===== config.mk =====
export PLATFORM = ihp-sg13g2
export DESIGN_NAME = fft_bfly_seq
export DESIGN_NICKNAME = d
export VERILOG_FILES = /design/src/rtl/fft_pkg.sv /design/src/rtl/fft_bfly_resize.sv /design/src/rtl/fft_bfly_seq.sv
export SDC_FILE = /design/constraint.sdc
export NUM_CORES = 1
export LEC_CHECK = 0
export CELL_PAD_IN_SITES_DETAIL_PLACEMENT = 1
export CELL_PAD_IN_SITES_GLOBAL_PLACEMENT = 1
export CORE_MARGIN = 20
export CORE_UTILIZATION = 50
export CTS_CLUSTER_SIZE = 8
export DETAILED_ROUTE_END_ITERATION = 12
export DONT_BUFFER_PORTS = 1
export HOLD_SLACK_MARGIN = 0.06
export MAX_ROUTING_LAYER = Metal4
export PLACE_DENSITY = 0.8
export RECOVER_POWER = 50
export SKIP_CTS_REPAIR_TIMING = 1
export SLEW_MARGIN = 15
export SYNTH_ARGS = -nofsm -noshare
export SYNTH_HDL_FRONTEND = slang
export SYNTH_SLANG_ARGS = --single-unit
export TNS_END_PERCENT = 100

===== constraint.sdc =====
create_clock -name clk -period 3.9 [get_ports clk]
set_clock_uncertainty 0.1 [all_clocks]
set_input_delay 0.78 -clock clk [delete_from_list [all_inputs] [get_ports clk]]
set_output_delay 0.78 -clock clk [all_outputs]
set_load 0.02 [all_outputs]

===== src/rtl/fft_pkg.sv =====
// Shared state encoding, width offsets and complex type for the butterfly datapath.
`ifndef FFT_CPLX_DW
`define FFT_CPLX_DW 8
`endif

package fft_pkg;

  typedef enum logic [2:0] {IDLE, MUL1, MUL2, ADD, OUT} bfly_state_t;

  // Widths relative to DW: product 2*DW, twiddled term DW+2, sums DW+3.
  localparam int PROD_W_MUL  = 2;
  localparam int T_W_EXTRA   = 2;
  localparam int SUM_W_EXTRA = 3;

  typedef struct packed {
    logic signed [`FFT_CPLX_DW-1:0] re;
    logic signed [`FFT_CPLX_DW-1:0] im;
  } cplx_t;

endpackage


===== src/rtl/fft_bfly_resize.sv =====
// Combinational DW+3 -> DW resize with overflow detect.
// BFLY_SAT_EN selects clamping; otherwise the low DW bits are kept.
module fft_bfly_resize
  import fft_pkg::*;
#(
  parameter int DW = 8
) (
  input  logic [DW+SUM_W_EXTRA-1:0] din,
  output logic [DW-1:0]             dout,
  output logic                      ovf
);

  localparam int SW = DW + SUM_W_EXTRA;

  logic [SW-DW:0] head;

  always_comb begin
    // In range exactly when every bit from the DW-bit sign upward agrees.
    head = din[SW-1:DW-1];
    ovf  = !((&head) || !(|head));
`ifdef BFLY_SAT_EN
    if (!ovf) begin
      dout = din[DW-1:0];
    end else if (din[SW-1]) begin
      dout = {1'b1, {(DW-1){1'b0}}};
    end else begin
      dout = {1'b0, {(DW-1){1'b1}}};
    end
`else
    dout = din[DW-1:0];
`endif
  end

endmodule


===== src/rtl/fft_bfly_seq.sv =====
// Handshaked radix-2 DIT butterfly, two time-shared multipliers, inverse and scale modes.
// Build option BFLY_SAT_EN makes the result resize saturate instead of wrap.
module fft_bfly_seq
  import fft_pkg::*;
#(
  parameter int DW = 8
) (
  input  logic          clk,
  input  logic          reset,
  input  logic          in_valid,
  output logic          in_ready,
  input  logic          in_inv,
  input  logic          in_scale,
  input  logic [DW-1:0] a_re,
  input  logic [DW-1:0] a_im,
  input  logic [DW-1:0] b_re,
  input  logic [DW-1:0] b_im,
  input  logic [DW-1:0] w_re,
  input  logic [DW-1:0] w_im,
  output logic          out_valid,
  input  logic          out_ready,
  output logic [DW-1:0] x0_re,
  output logic [DW-1:0] x0_im,
  output logic [DW-1:0] x1_re,
  output logic [DW-1:0] x1_im,
  output logic          ovf,
  input  logic          ovf_clr
);

  localparam int PW = PROD_W_MUL * DW;
  localparam int TW = DW + T_W_EXTRA;
  localparam int SW = DW + SUM_W_EXTRA;

  bfly_state_t   state_q, state_d;
  logic [DW-1:0] a_re_q, a_im_q, b_re_q, b_im_q, w_re_q, w_im_q;
  logic [DW-1:0] a_re_d, a_im_d, b_re_d, b_im_d, w_re_d, w_im_d;
  logic          inv_q, inv_d, scale_q, scale_d;
  logic [PW-1:0] p_rr_q, p_ii_q, p_ri_q, p_ir_q;
  logic [PW-1:0] p_rr_d, p_ii_d, p_ri_d, p_ir_d;
  logic [DW-1:0] x_q [4];
  logic [DW-1:0] x_d [4];
  logic          out_valid_q, out_valid_d, ovf_q, ovf_d;

  logic          accept;
  logic [DW-1:0] m0_w, m1_w;
  logic [PW-1:0] m0, m1;
  logic [PW:0]   tr_full, ti_full;
  logic [TW-1:0] t_re, t_im;
  logic [SW-1:0] a_re_x, a_im_x, t_re_x, t_im_x;
  logic [SW-1:0] s_raw [4];
  logic [SW-1:0] s_fin [4];
  logic [DW-1:0] r_val [4];
  logic [3:0]    r_ovf;
  logic          unused_lsb;

  // MUL1 forms br*wr / bi*wi, MUL2 forms br*wi / bi*wr on the same two multipliers.
  assign m0_w = (state_q == MUL1) ? w_re_q : w_im_q;
  assign m1_w = (state_q == MUL1) ? w_im_q : w_re_q;
  assign m0 = $signed({{DW{b_re_q[DW-1]}}, b_re_q}) * $signed({{DW{m0_w[DW-1]}}, m0_w});
  assign m1 = $signed({{DW{b_im_q[DW-1]}}, b_im_q}) * $signed({{DW{m1_w[DW-1]}}, m1_w});

  // Conjugation is folded into the add/sub so w_im = -2^(DW-1) stays exact.
  assign tr_full = inv_q ? ({p_rr_q[PW-1], p_rr_q} + {p_ii_q[PW-1], p_ii_q})
                         : ({p_rr_q[PW-1], p_rr_q} - {p_ii_q[PW-1], p_ii_q});
  assign ti_full = inv_q ? ({p_ir_q[PW-1], p_ir_q} - {p_ri_q[PW-1], p_ri_q})
                         : ({p_ri_q[PW-1], p_ri_q} + {p_ir_q[PW-1], p_ir_q});
  assign t_re = tr_full[PW:DW-1];
  assign t_im = ti_full[PW:DW-1];
  assign unused_lsb = ^{tr_full[DW-2:0], ti_full[DW-2:0]};

  assign a_re_x = {{(SW-DW){a_re_q[DW-1]}}, a_re_q};
  assign a_im_x = {{(SW-DW){a_im_q[DW-1]}}, a_im_q};
  assign t_re_x = {{(SW-TW){t_re[TW-1]}}, t_re};
  assign t_im_x = {{(SW-TW){t_im[TW-1]}}, t_im};
  assign s_raw[0] = a_re_x + t_re_x;
  assign s_raw[1] = a_im_x + t_im_x;
  assign s_raw[2] = a_re_x - t_re_x;
  assign s_raw[3] = a_im_x - t_im_x;

  generate
    for (genvar gi = 0; gi < 4; gi++) begin : g_res
      assign s_fin[gi] = scale_q ? {s_raw[gi][SW-1], s_raw[gi][SW-1:1]} : s_raw[gi];
      fft_bfly_resize #(.DW(DW)) u_resize (
        .din  (s_fin[gi]),
        .dout (r_val[gi]),
        .ovf  (r_ovf[gi])
      );
    end
  endgenerate

  always_comb begin
    state_d     = state_q;
    a_re_d      = a_re_q;
    a_im_d      = a_im_q;
    b_re_d      = b_re_q;
    b_im_d      = b_im_q;
    w_re_d      = w_re_q;
    w_im_d      = w_im_q;
    inv_d       = inv_q;
    scale_d     = scale_q;
    p_rr_d      = p_rr_q;
    p_ii_d      = p_ii_q;
    p_ri_d      = p_ri_q;
    p_ir_d      = p_ir_q;
    out_valid_d = out_valid_q;
    for (int i = 0; i < 4; i++) x_d[i] = x_q[i];
    ovf_d       = ovf_q && !ovf_clr;
    in_ready    = (state_q == IDLE) || ((state_q == OUT) && out_ready);
    accept      = in_valid && in_ready;

    case (state_q)
      IDLE: if (accept) state_d = MUL1;
      MUL1: begin
        p_rr_d  = m0;
        p_ii_d  = m1;
        state_d = MUL2;
      end
      MUL2: begin
        p_ri_d  = m0;
        p_ir_d  = m1;
        state_d = ADD;
      end
      ADD: begin
        for (int i = 0; i < 4; i++) x_d[i] = r_val[i];
        out_valid_d = 1'b1;
        if (|r_ovf) ovf_d = 1'b1;
        state_d = OUT;
      end
      OUT: begin
        if (out_ready) begin
          out_valid_d = 1'b0;
          state_d     = accept ? MUL1 : IDLE;
        end
      end
      default: state_d = IDLE;
    endcase

    if (accept) begin
      a_re_d  = a_re;
      a_im_d  = a_im;
      b_re_d  = b_re;
      b_im_d  = b_im;
      w_re_d  = w_re;
      w_im_d  = w_im;
      inv_d   = in_inv;
      scale_d = in_scale;
    end
  end

  always_ff @(posedge clk) begin
    if (reset) begin
      state_q     <= IDLE;
      a_re_q      <= '0;
      a_im_q      <= '0;
      b_re_q      <= '0;
      b_im_q      <= '0;
      w_re_q      <= '0;
      w_im_q      <= '0;
      inv_q       <= 1'b0;
      scale_q     <= 1'b0;
      p_rr_q      <= '0;
      p_ii_q      <= '0;
      p_ri_q      <= '0;
      p_ir_q      <= '0;
      out_valid_q <= 1'b0;
      ovf_q       <= 1'b0;
      for (int i = 0; i < 4; i++) x_q[i] <= '0;
    end else begin
      state_q     <= state_d;
      a_re_q      <= a_re_d;
      a_im_q      <= a_im_d;
      b_re_q      <= b_re_d;
      b_im_q      <= b_im_d;
      w_re_q      <= w_re_d;
      w_im_q      <= w_im_d;
      inv_q       <= inv_d;
      scale_q     <= scale_d;
      p_rr_q      <= p_rr_d;
      p_ii_q      <= p_ii_d;
      p_ri_q      <= p_ri_d;
      p_ir_q      <= p_ir_d;
      out_valid_q <= out_valid_d;
      ovf_q       <= ovf_d;
      for (int i = 0; i < 4; i++) x_q[i] <= x_d[i];
    end
  end

  assign out_valid = out_valid_q;
  assign ovf       = ovf_q;
  assign x0_re     = x_q[0];
  assign x0_im     = x_q[1];
  assign x1_re     = x_q[2];
  assign x1_im     = x_q[3];

endmodule

Yosys cells after proc, flatten, opt, wreduce, memory -nomap -nowiden:

Memory sizes are Yosys's and may differ from the RTL's.
Index checks and enable logic that the tools add are counted.

* reduce and logical (&&, ||, !) cells: 30
* $add $sub $neg: 8
* equal/unequal tests: 6
* multiply operators: 2
* bitwise gates (word level): 4
* multiplexer cells: 24

Operators by type and width (number)
* $mux 8: 6
* $mux 10: 4
* $add 16x16->17: 2
* $mux 17: 2
* $sub 16x16->17: 2
* $mul 8x8->16: 2
* $mux 32: 1
* $add 8x10->11: 2
* $sub 8x10->11: 2
* $reduce_or 4->1: 5
* $reduce_and 4->1: 4
* $pmux 3 s5: 1
* $logic_not 1->1: 9
* $mux 1: 7
* $eq 3x2->1 const B: 2
* $mux 3: 2
* $logic_or 1x1->1: 5
* $ne 2x2->1 const B: 2
* $or 1x1->1: 4
* $reduce_and 2->1: 2
* $eq 3x1->1 const B: 1
* $eq 3x3->1 const B: 1
* $logic_and 1x1->1: 3
* $logic_not 3->1: 1
* other kinds (2): 2

* output and inout bits: 35
* flip-flop bits (word level): 119
* input port bits: 55
* memories kept: 1
* RAM bits: 32
* word-level logic and storage cells: 90

Memories
* x_q: depth 4, width 8, read ports 4, clocked after Yosys merged registers in 0, wr ports 4, line fft_bfly_seq.sv:40 `logic [DW-1:0] x_q [4];`

Logic depth before layout (Yosys ltp):

Gate-level depths: netlist of run 1.

* depth in word-level cells: 11
* gate-level depth with buffers: 28
* depth with buffers taken out: 19

Cells and area by module:

From an unflattened synthesis of run 1, not the netlist that was laid out.

* cell total of the unflattened synthesis: 3336
* area, all modules: 38685.1 um^2

Modules (own cells, without submodules)
* fft_bfly_seq: area each 38278.7 um^2, seq. area each 7397.3 um^2, cells each 3292, times used 1
* fft_bfly_resize: area each 101.6 um^2, seq. area each 0.0 um^2, cells each 11, times used 4

Least setup slack after synthesis of run 1:

Ideal clock, no wire load.

* path kind: register to register
* from: reg state_q[0]
* to: reg p_ir_q[15]
* path slack: 0.670 ns
* setup time: 0.127 ns
* arrival time: 3.003 ns
* stages on the path, launching flop included: 27
* data required time: 3.673 ns
* buffers on the path: 7
* period minus slack after synthesis: 3.230 ns
* path through: dfrbpq_1 buf_16 nor2b_2 buf_8 nand3_1 buf_2 a221oi_1 or3_1 buf_8 nand3_1 and4_1 or4_1 buf_4 xnor2_1 a221oi_1 a21oi_2 nor2_2 a221oi_1 buf_4 nor4_2 nor4_2 a221oi_1 buf_2 o21ai_1 o21ai_1 and2_2 a21oi_2

* cells in the longest elaborated chain, start to end: 3
* elaborated cells between the ends (all ways): 4
* classes of those cells: mul: 1; eq/ne: 2; mux: 1

RTL lines
* start, declared: line fft_bfly_seq.sv:34 `bfly_state_t state_q, state_d;`
* start signal, assigned: line fft_bfly_seq.sv:169 `state_q <= state_d;`
* $eq 3x1->1: line fft_bfly_seq.sv:58 `assign m1_w = (state_q == MUL1) ? w_im_q : w_re_q;`
* $mux 8: line fft_bfly_seq.sv:58
* $mul 8x8->16: line fft_bfly_seq.sv:60 `assign m1 = $signed({{DW{b_im_q[DW-1]}}, b_im_q}) * $signed({{DW{m1_w[DW-1]}}, m1_w});`
* end signal, assigned: line fft_bfly_seq.sv:181 `p_ir_q <= p_ir_d;`
* end, declared: line fft_bfly_seq.sv:38 `logic [PW-1:0] p_rr_q, p_ii_q, p_ri_q, p_ir_q;`

Parallel ways exist; a longest one is shown, timed or not.
A chain may end at the register's enable or synchronous reset.

Final worst setup path of run 1:

* from: reg state_q[2]
* to: reg p_ii_q[15]

* cells in the longest elaborated chain, start to end: 3

RTL lines
* $eq 3x1->1 (*): line fft_bfly_seq.sv:58, fft_bfly_seq.sv:111
* $mux 8: line fft_bfly_seq.sv:58
* $mul 8x8->16: line fft_bfly_seq.sv:60
* end signal, assigned: line fft_bfly_seq.sv:179 `p_ii_q <= p_ii_d;`
* end, declared: line fft_bfly_seq.sv:38

Mark *: on every way between the ends. The rest lies on a longest branch, timed or not.

==> reports/metrics.yaml, run 1 <==
run_status:
  status: "finished with violations"
  violations: "fanout limit"
detailed_routing:
  route.metal4.wl_um: 4230
  drt_iter0_drc: 1292
  metal3WireLength_um: 35300
  drtPass1Iterations: 4
  wire_per_inst_um: 28.2
  drc: 0
  vias: 20191
  wl_um: 86500
  avgViaCountPerCell: 6.59
  drtAntennaViolNets: 0
  metal2Wirelength_um: 46900
placed_design:
  port_buffers: 0
  dp.final_hpwl_um: 68000
  routabilityCongestion: 0.618
critical_path:
  arrival_ns: 4.00
  setup.worst_path.start_class: "flip-flop"
  cp.required_ns: 4.06
  crit_fanout: 8
  cp-end-kind: "flip-flop"
  critPathKind: "flip-flop to flip-flop"
logic_synthesis:
  yosys_warnings: 1
  synth_cell_type_count: 43
  synth.cell_area_um2: 33900
  synthTopCellsByArea: "dfrbpq_1 (22%), xnor2_1 (9.3%), nand2_1 (8.8%), a21oi_1 (8.6%), o21ai_1 (6.4%)"
  synth_ff_type: "dfrbpq_1"
  ys_ff_latch: 151
  syn_inst: 2882
  yosysTopAreaCellShare_pct: 21.8
  synth_seq_area_share_pct: 21.8
  syn_avg_cell_area_um2: 11.8
  synth_top_area_cell: "dfrbpq_1"
power:
  vdd.ir_drop.worst_v: 0.00434
  p_total_mw: 7.02
  power_leakage_nw: 1740
  pwr_density_cell_nw_per_um2: 195
timing:
  relSlewSlack_pct: 81.2
  tightest_slew_ns: 0.471
  max_freq_mhz: 260
  finalHoldViolCount: 0
  fin_setup_tns_ns: 0
  period_share_pct: 98.5
  setup_violations: 0
  finalMaxSlewViolations: 0
  drv_fanout: 1
  period_needed_ns: 3.84
cts:
  insertion_delay_ns: 0.39
  clk_path_buf_depth: 3
  clk_pin_slew_ns: 0.03
  cts_sinks: 151
  h-tree-depth: 5
  cts_tree: "built"
  cts-root-buf: "buf_8"
  cts_buffers: 49
global_route:
  antenna_found_initial: 0
  use_metal2_pct: 31.3
  grt_pass1_vias: 19676
  grt_overflow: 0
  top_usage_layer: "Metal2"
  grt_util_metal3_pct: 18.0
  grt_pass1_wl_um: 131000
  grt_max_degree: 141
  grt_use_total_pct: 16.6
  use_metal4_pct: 0.324
final_layout:
  final_nets: 3112
  num_antenna_cells: 0
  area_delta_synth_final_pct: 6.19
  drive_above_1_share_pct: 5.52
floorplan:
  die_w_um: 300
  die_h_um: 300
  n_tap_cell: 0
  placementRows: 68
  ioPinCount: 90
  dieArea_um2: 90200
  fp.coreArea_um2: 66900
  initial_core_util_pct: 50.7
hold_path:
  min_path_type: "flip-flop to flip-flop"
job:
  maxCapViolations: 0
## layout make-up
class                   count  area, µm²
fillers                  5084      30900
clock inverters             9       49.0
repair buffers            329       2560
clock buffers              49       1500
flip-flops and latches    151       7400
tie cells                 151       1100
inverters                  87        490
multi-input cells        2288      22900
## cell usage in the layout (no fill, tap or decap), types with 7 or more instances in the layout
master	instances
nor2_1	289
inv_1	93
dfrbpq_1	149
nor4_2	11
and4_1	7
buf_16	16
or3_1	18
nand4_1	39
xnor2_1	217
buf_8	38
nand2_1	407
or2_1	43
buf_1	293
nand3_1	98
a21o_1	67
nor2b_1	38
a21oi_1	317
nand3b_1	13
a22oi_1	51
or4_1	10
nand2_2	13
xor2_1	81
o21ai_1	238
and2_1	50
nor4_1	10
buf_2	25
nor3_2	11
a221oi_1	68
and3_1	12
a21oi_2	27
nand2b_1	40
nor3_1	64
mux2_1	32
tiehi	151
## state kept, by name, summed over array words and instances, names as in the netlist, 16 cells and up
name / flops
p_ii_q: 16
p_ir_q: 16
x_q: 32
p_rr_q: 16
p_ri_q: 16
## report_power, final
group	switching [mW]	internal, mW
registers	0.106	2.23
logic	1.75	1.10
clock network	0.604	1.23
## logic make-up (layout without fill, tap and decap cells)
group	Yosys count	in the layout	synth area share (%)
simple gates	1189	1189	29.7
xor+xnor	298	298	12.8
mux	32	32	1.71
buf+inv	442	474	11.0
compound gates	769	769	23.0
flops	151	151	21.8
other cells	1	151	0.0214
## layer usage
metal   vias up  share of wire [%]
Metal4        0                4.9
Metal1    10010                  -
Metal5        -                  0
Metal2     9591                 54
Metal3      590                 41
## path summary, 6_finish.rpt
kind                                start                      end  slack, ns  cells past startpoint
setup / recovery  state_q[2]$_SDFFE_PP0P_  p_ii_q[15]$_SDFFE_PP0P_       0.06                     25
hold reg to reg    p_ri_q[8]$_SDFFE_PP0P_   p_ri_q[8]$_SDFFE_PP0P_       0.21                      2
hold / removal     p_ri_q[8]$_SDFFE_PP0P_   p_ri_q[8]$_SDFFE_PP0P_       0.21                      2
setup reg to reg  state_q[2]$_SDFFE_PP0P_  p_ii_q[15]$_SDFFE_PP0P_       0.06                     25
## stage by stage
step / worst slack [ns] / hold WS (ns) / instance area, µm² / util (%) / std cells
floorplan: 0.670 / 0.182 / 35000 / - / 3032
global placement: 0.0901 / 0.184 / 33400 / 49.9 / 2899
detailed placement: -0.104 / 0.202 / 33400 / 49.9 / 2899
CTS: -0.106 / 0.210 / 35000 / 52.3 / 2957
global route: -0.162 / 0.228 / 36000 / 53.8 / 3064
finish: 0.0571 / 0.207 / 36000 / 53.8 / 3064
## critical path: stages, from the launching register on
cell and delay (ns):
dfrbpq_1 0.23, nand2b_2 0.20, buf_1 0.17, o21ai_1 0.19, buf_1 0.16, a21oi_2 0.11
or3_1 0.17, nand3_1 0.09, buf_1 0.16, a221oi_1 0.11, or4_1 0.22, xnor2_1 0.13
a221oi_1 0.19, a21oi_2 0.11, nor2_2 0.09, a221oi_1 0.06, buf_2 0.13, buf_2 0.09
nor3_2 0.12, o21ai_1 0.09, a221oi_1 0.22, buf_1 0.14, a21oi_1 0.05, o21ai_1 0.16
and2_2 0.16, a21oi_2 0.06
## synth_stat cells, drive strengths merged, types with 52 or more instances
cell type and instances:
and2 52, nand2 420, nand3 98, a21oi 344, dfrbpq 151, xor2 81
inv 87, nor2 294, a221oi 68, xnor2 217, o21ai 238, nor3 75
a21o 68, buf 355
(Power assumes the default switching activity.)
==> inputs of run 2 (changes only) <==
--- a/config.mk
+++ b/config.mk
@@ -17,4 +17,5 @@
 export PLACE_DENSITY = 0.8
 export RECOVER_POWER = 50
+export REMOVE_ABC_BUFFERS = 1
 export SKIP_CTS_REPAIR_TIMING = 1
 export SLEW_MARGIN = 15
==> constraint.sdc (replaced) <==
create_clock -name clk -period 3.9 [get_ports clk]
set_clock_uncertainty 0.1 [all_clocks]
set_input_delay 0.78 -clock clk [delete_from_list [all_inputs] [get_ports clk]]
set_output_delay 0.78 -clock clk [all_outputs]
set_load 0.1 [all_outputs]
==> run 2 against run 1 <==
The flow still finishes with violations (fanout limit). Cell count rose by 0.91%. Critical path depth rose by 1. Via count rose by 0.45%. Global-route usage fell by 0.40 points.
==> reports/metrics.yaml, run 2 (synthesized netlist as in run 1, its figures left out) <==
global_route:
  grt_pass1_vias: 19673
  grt_pass1_wl_um: 129000
  grt_overflow: 0
  grt_max_degree: 141
  use_metal4_pct: 0.647
  use_metal2_pct: 30.3
  top_usage_layer: "Metal2"
  grt_util_metal3_pct: 17.4
  antenna_found_initial: 0
  grt_use_total_pct: 16.2
timing:
  drv_fanout: 1
  tightest_slew_ns: 0.607
  relSlewSlack_pct: 75.8
  period_needed_ns: 3.79
  final.setup.worst_slack_ns: 0.106
  finalMaxSlewViolations: 0
  setup_violations: 0
  finalHoldViolCount: 0
  period_share_pct: 97.3
  max_freq_mhz: 264
final_layout:
  final_core_util_pct: 54.1
  area_delta_synth_final_pct: 6.78
  largest_reg_flops: 32
  regMostFlops: "x_q"
  final_common_cell: "nand2_1"
  final_cell_mix: "nand2_1 (410), a21oi_1 (316), buf_1 (301), nor2_1 (292), o21ai_1 (238)"
  multi_input_area_um2: 22900
  nFillCells: 5131
  design_area_um2: 36200
  instances_no_fill: 3092
  drive_above_1_share_pct: 6.08
  regArea_um2: 7400
  num_antenna_cells: 0
  final_nets: 3140
critical_path:
  arrival_ns: 3.94
  setup.worst_path.start_class: "flip-flop"
  critPathKind: "flip-flop to flip-flop"
  crit_fanout: 8
  rr_worst_depth: 26
  cp.required_ns: 4.05
  r2r_end: "p_ir_q[15]$_SDFFE_PP0P_"
  r2r-start: "state_q[0]$_SDFFE_PP0P_"
  reg2reg_slack_ns: 0.11
  cp-end-kind: "flip-flop"
floorplan:
  placementRows: 68
  die_w_um: 300
  n_tap_cell: 0
  ioPinCount: 90
  fp.coreArea_um2: 66900
  initial_core_util_pct: 50.7
  dieArea_um2: 90200
  die_h_um: 300
placed_design:
  routabilityCongestion: 0.628
  port_buffers: 0
  place_ws_ns: -0.0590
  place_area_um2: 33600
  dp.final_hpwl_um: 66700
  dp.cells: 2930
cts:
  cts_buffers: 49
  cts_tree: "built"
  h-tree-depth: 5
  insertion_delay_ns: 0.38
  clk_path_buf_depth: 3
  clk_pin_slew_ns: 0.03
  cts_sinks: 151
  cts-root-buf: "buf_8"
power:
  vdd.ir_drop.worst_v: 0.00486
  power_leakage_nw: 1720
  pwr_density_cell_nw_per_um2: 195
  p_total_mw: 7.05
detailed_routing:
  vias: 20281
  wl_um: 84900
  drtAntennaViolNets: 0
  wire_per_inst_um: 27.4
  drtPass1Iterations: 5
  drt_iter0_drc: 1304
  avgViaCountPerCell: 6.56
  drc: 0
hold_path:
  worstHoldStart: "p_ri_q[5]$_SDFFE_PP0P_"
  min_path_cells: 2
  min_path_type: "flip-flop to flip-flop"
  hold-path-endpoint: "p_ri_q[5]$_SDFFE_PP0P_"
run_status:
  status: "finished with violations"
  violations: "fanout limit"
job:
  maxCapViolations: 0
## run 2: cell types whose count changed in the layout (fill, tap and decap cells not counted), moves of 3 or more
cell / change
nor2_1: +3
a21o_2: +3
nand2_1: +3
nor2_2: -3
buf_1: +8
buf_8: -5
nand2_2: -3
a21o_1: -3
buf_4: +5
buf_2: +20
## run 2: power breakdown
| group | switching, mW | internal, mW |
|---|---|---|
| sequential | 0.157 | 2.23 |
| combinational | 1.74 | 1.12 |
| clock | 0.579 | 1.22 |
| total | 2.47 | 4.58 |
## run 2: final cells by class
class,instances,area share [%]
tie cells,151,3.03
inverters,87,1.35
repair buffers,357,7.60
clock inverters,9,0.135
clock buffers,49,4.16
multi-input cells,2288,63.3
flip-flops and latches,151,20.4
## run 2: worst max-delay path by stage
stage | start | to | slack [ns] | cells after the start
4_1_cts | state_q[0]$_SDFFE_PP0P_ | p_ii_q[13]$_SDFFE_PP0P_ | -0.09 | 21
5_1_grt | state_q[0]$_SDFFE_PP0P_ | p_ir_q[14]$_SDFFE_PP0P_ | -0.15 | 26
3_3_place_gp | p_ri_q[0]$_SDFFE_PP0P_ | ovf$_SDFF_PP0_ | 0.12 | 20
3_5_place_dp | state_q[0]$_SDFFE_PP0P_ | p_ii_q[13]$_SDFFE_PP0P_ | -0.06 | 22
6_report | state_q[0]$_SDFFE_PP0P_ | p_ir_q[15]$_SDFFE_PP0P_ | 0.11 | 26
2_1_floorplan | state_q[0]$_SDFFE_PP0P_ | p_rr_q[14]$_SDFFE_PP0P_ | -0.78 | 19
## run 2: layer usage
| layer | part of all wire, % | routed length, µm |
|---|---|---|
| Metal5 | 0 | 0 |
| Metal3 | 41 | 34500 |
| Metal2 | 53 | 45300 |
| Metal4 | 6.0 | 5110 |
## run 2: worst max-delay path, stage by stage (launching register included)
cell and delay (ns):
dfrbpq_2 0.23, nor2b_2 0.17, buf_2 0.16, buf_1 0.14
nand3_1 0.13, buf_1 0.12, and2_1 0.13, nor2_1 0.19
nand3_1 0.14, buf_1 0.12, a221oi_1 0.11, or4_1 0.16
xnor2_1 0.11, a221oi_1 0.10, buf_2 0.12, a21oi_2 0.06
nor2_2 0.11, a221oi_1 0.07, buf_1 0.15, nor4_2 0.16
nor4_2 0.06, a221oi_1 0.17, buf_2 0.15, o21ai_1 0.09
o21ai_1 0.19, and2_2 0.18, a21oi_2 0.06
## run 2: stage by stage
stage          hold WS [ns]  TNS, ns
6_report              0.204        0
5_1_grt               0.221    -1.07
4_1_cts               0.204   -0.460
3_5_place_dp          0.196   -0.153
3_3_place_gp          0.189        0
2_1_floorplan         0.175   -11.51
==> inputs of run 3 (changes only) <==
ABC_AREA = 1   (was default)
==> run 3 against run 2 <==
The run still ends with fanout limit unresolved. Combinational power rose by 55%. Via count down 35%. Non-clock buffer count shrank 224. Sequential power is 8.8% higher. Worst hold slack got worse by 0.018 ns. Sequential share of layout area grew 5.7 points. Global-route usage decreased by 2.7 points. Core utilization increased by 2.0 points. Clock power about the same. Total power increased by 26%. Critical path type unchanged. Critical endpoint is now p_ii_q[14]$_SDFFE_PP0P_. Highest routed layer unchanged.
==> reports/metrics.yaml, run 3 <==
critical_path:
  cp.required_ns: 4.04
  setup.worst_path.start_class: "flip-flop"
  critPathKind: "flip-flop to flip-flop"
  crit_fanout: 8
  arrival_ns: 3.72
  cp-end-kind: "flip-flop"
logic_synthesis:
  synth_cell_type_count: 33
  synth_seq_area_share_pct: 28.7
  synth_common_cells: "nand2_1 (302), a21oi_1 (238), o21ai_1 (196)"
  synth_most_common_cell: "nand2_1"
  yosysTopAreaCellShare_pct: 28.7
  syn_avg_cell_area_um2: 12.4
  yosys_warnings: 1
  synth_ff_type: "dfrbpq_1"
  synth.cell_area_um2: 25800
  synth_top_area_cell: "dfrbpq_1"
  synthTopCellsByArea: "dfrbpq_1 (29%), xnor2_1 (11%), nand2_1 (8.5%), a21oi_1 (8.4%), xor2_1 (8.2%)"
  syn_inst: 2080
  ys_ff_latch: 151
placed_design:
  port_buffers: 0
  routabilityCongestion: 0.632
  dp.final_hpwl_um: 43300
  place_area_um2: 26600
floorplan:
  placementRows: 59
  fp.coreArea_um2: 50500
  die_h_um: 267
  dieArea_um2: 71300
  n_tap_cell: 0
  ioPinCount: 90
  initial_core_util_pct: 51.0
  die_w_um: 267
global_route:
  grt_use_total_pct: 13.5
  antenna_found_initial: 1
  grt_overflow: 0
  grt_max_degree: 33
  grt_pass1_wl_um: 85900
  grt_pass1_vias: 13795
detailed_routing:
  route.metal4.wl_um: 1170
  drt_iter0_drc: 561
  vias: 13266
  drtPass1Iterations: 4
  wire_per_inst_um: 23.3
  drc: 0
  avgViaCountPerCell: 5.74
  metal2Wirelength_um: 30900
  wl_um: 53800
  metal3WireLength_um: 21700
  drtAntennaViolNets: 0
timing:
  period_needed_ns: 3.58
  drv_fanout: 1
  setup_violations: 0
  finalMaxSlewViolations: 0
  hold_slack_ns: 0.187
  tightest_slew_ns: 0.643
  period_share_pct: 91.8
  finalHoldViolCount: 0
  relSlewSlack_pct: 74.4
  max_freq_mhz: 279
power:
  pwr_density_cell_nw_per_um2: 313
  p_total_mw: 8.87
  vdd.ir_drop.worst_v: 0.00934
  power_leakage_nw: 1270
job:
  maxCapViolations: 0
cts:
  insertion_delay_ns: 0.37
  cts_sinks: 151
  h-tree-depth: 5
  cts_buffers: 49
  cts-root-buf: "buf_8"
  clk_pin_slew_ns: 0.03
  clk_path_buf_depth: 3
  cts_tree: "built"
final_layout:
  final_common_cell: "nand2_1"
  regMostFlops: "x_q"
  num_antenna_cells: 0
  area_delta_synth_final_pct: 9.99
  design_area_um2: 28300
  final_nets: 2360
  largest_reg_flops: 32
  final_cell_mix: "nand2_1 (303), a21oi_1 (238), o21ai_1 (196), nor2_1 (192), xnor2_1 (191)"
  drive_above_1_share_pct: 7.14
  final_core_util_pct: 56.1
run_status:
  status: "finished with violations"
  violations: "fanout limit"
hold_path:
  min_path_type: "flip-flop to flip-flop"
-- run 3: worst max-delay path, cell delays in order, from the launching register on --
cell	delay, ns
dfrbpq_1	0.21
nor3_2	0.10
buf_2	0.17
buf_2	0.16
buf_2	0.14
o21ai_1	0.20
buf_1	0.16
nor2_1	0.12
xor2_1	0.17
xor2_1	0.16
xor2_1	0.18
xnor2_1	0.18
xnor2_1	0.16
xnor2_1	0.14
xnor2_1	0.16
xnor2_1	0.19
nand2_2	0.09
nand2_2	0.05
nand2_2	0.05
nand2_2	0.05
nand2_2	0.05
nand2_2	0.05
nand3_1	0.09
nand2_2	0.06
nand2_2	0.05
nand2_2	0.04
xnor2_1	0.10
a21oi_1	0.08
-- run 3: cell families after synthesis --
| logic type | count (synthesis) | share of synthesized area [%] |
|---|---|---|
| and+or+nand+nor | 809 | 25.9 |
| AOI/OAI and AO/OA | 499 | 18.4 |
| xor gates and xnor gates | 336 | 18.9 |
| buffers and inverters | 284 | 8.05 |
| DFF | 151 | 28.7 |
| other | 1 | 0.0282 |
-- run 3: power by group --
part	switching, mW	internal (mW)	total, mW
logic	2.74	1.70	4.44
clock network	0.597	1.22	1.82
registers	0.220	2.38	2.60
-- run 3: final timing paths --
kind / from / end / slack, ns / depth (start not counted)
max: state_q[2]$_SDFFE_PP0P_ / p_ii_q[14]$_SDFFE_PP0P_ / 0.32 / 27
min: b_im_q[0]$_SDFFE_PP0P_ / b_im_q[0]$_SDFFE_PP0P_ / 0.19 / 2
max reg2reg: state_q[2]$_SDFFE_PP0P_ / p_ii_q[14]$_SDFFE_PP0P_ / 0.32 / 27
min reg2reg: b_im_q[0]$_SDFFE_PP0P_ / b_im_q[0]$_SDFFE_PP0P_ / 0.19 / 2
-- run 3: per-stage QoR --
stage	cells	setup slack, ns	setup TNS, ns
finish	2312	0.321	0
global route	2312	-0.0386	-0.0981
CTS	2290	0.188	0
detailed placement	2232	0.245	0
global placement	2232	0.434	0
floorplan	2121	-0.692	-16.50
-- run 3: area by class of cell --
type / instances / area, µm²
clock inverters: 9 / 49.0
flip-flops and latches: 151 / 7400
fillers: 3782 / 22200
inverters: 175 / 982
multi-input cells: 1644 / 16300
clock buffers: 49 / 1500
repair buffers: 133 / 1030
tie cells: 151 / 1100
-- run 3: metal layers --
layer	up-vias	share of wire (%)	GRT usage [%]
Metal5	-	0	-
Metal4	0	2.2	0.126
Metal3	195	40	14.4
Metal2	5975	57	25.7
Metal1	7096	-	-
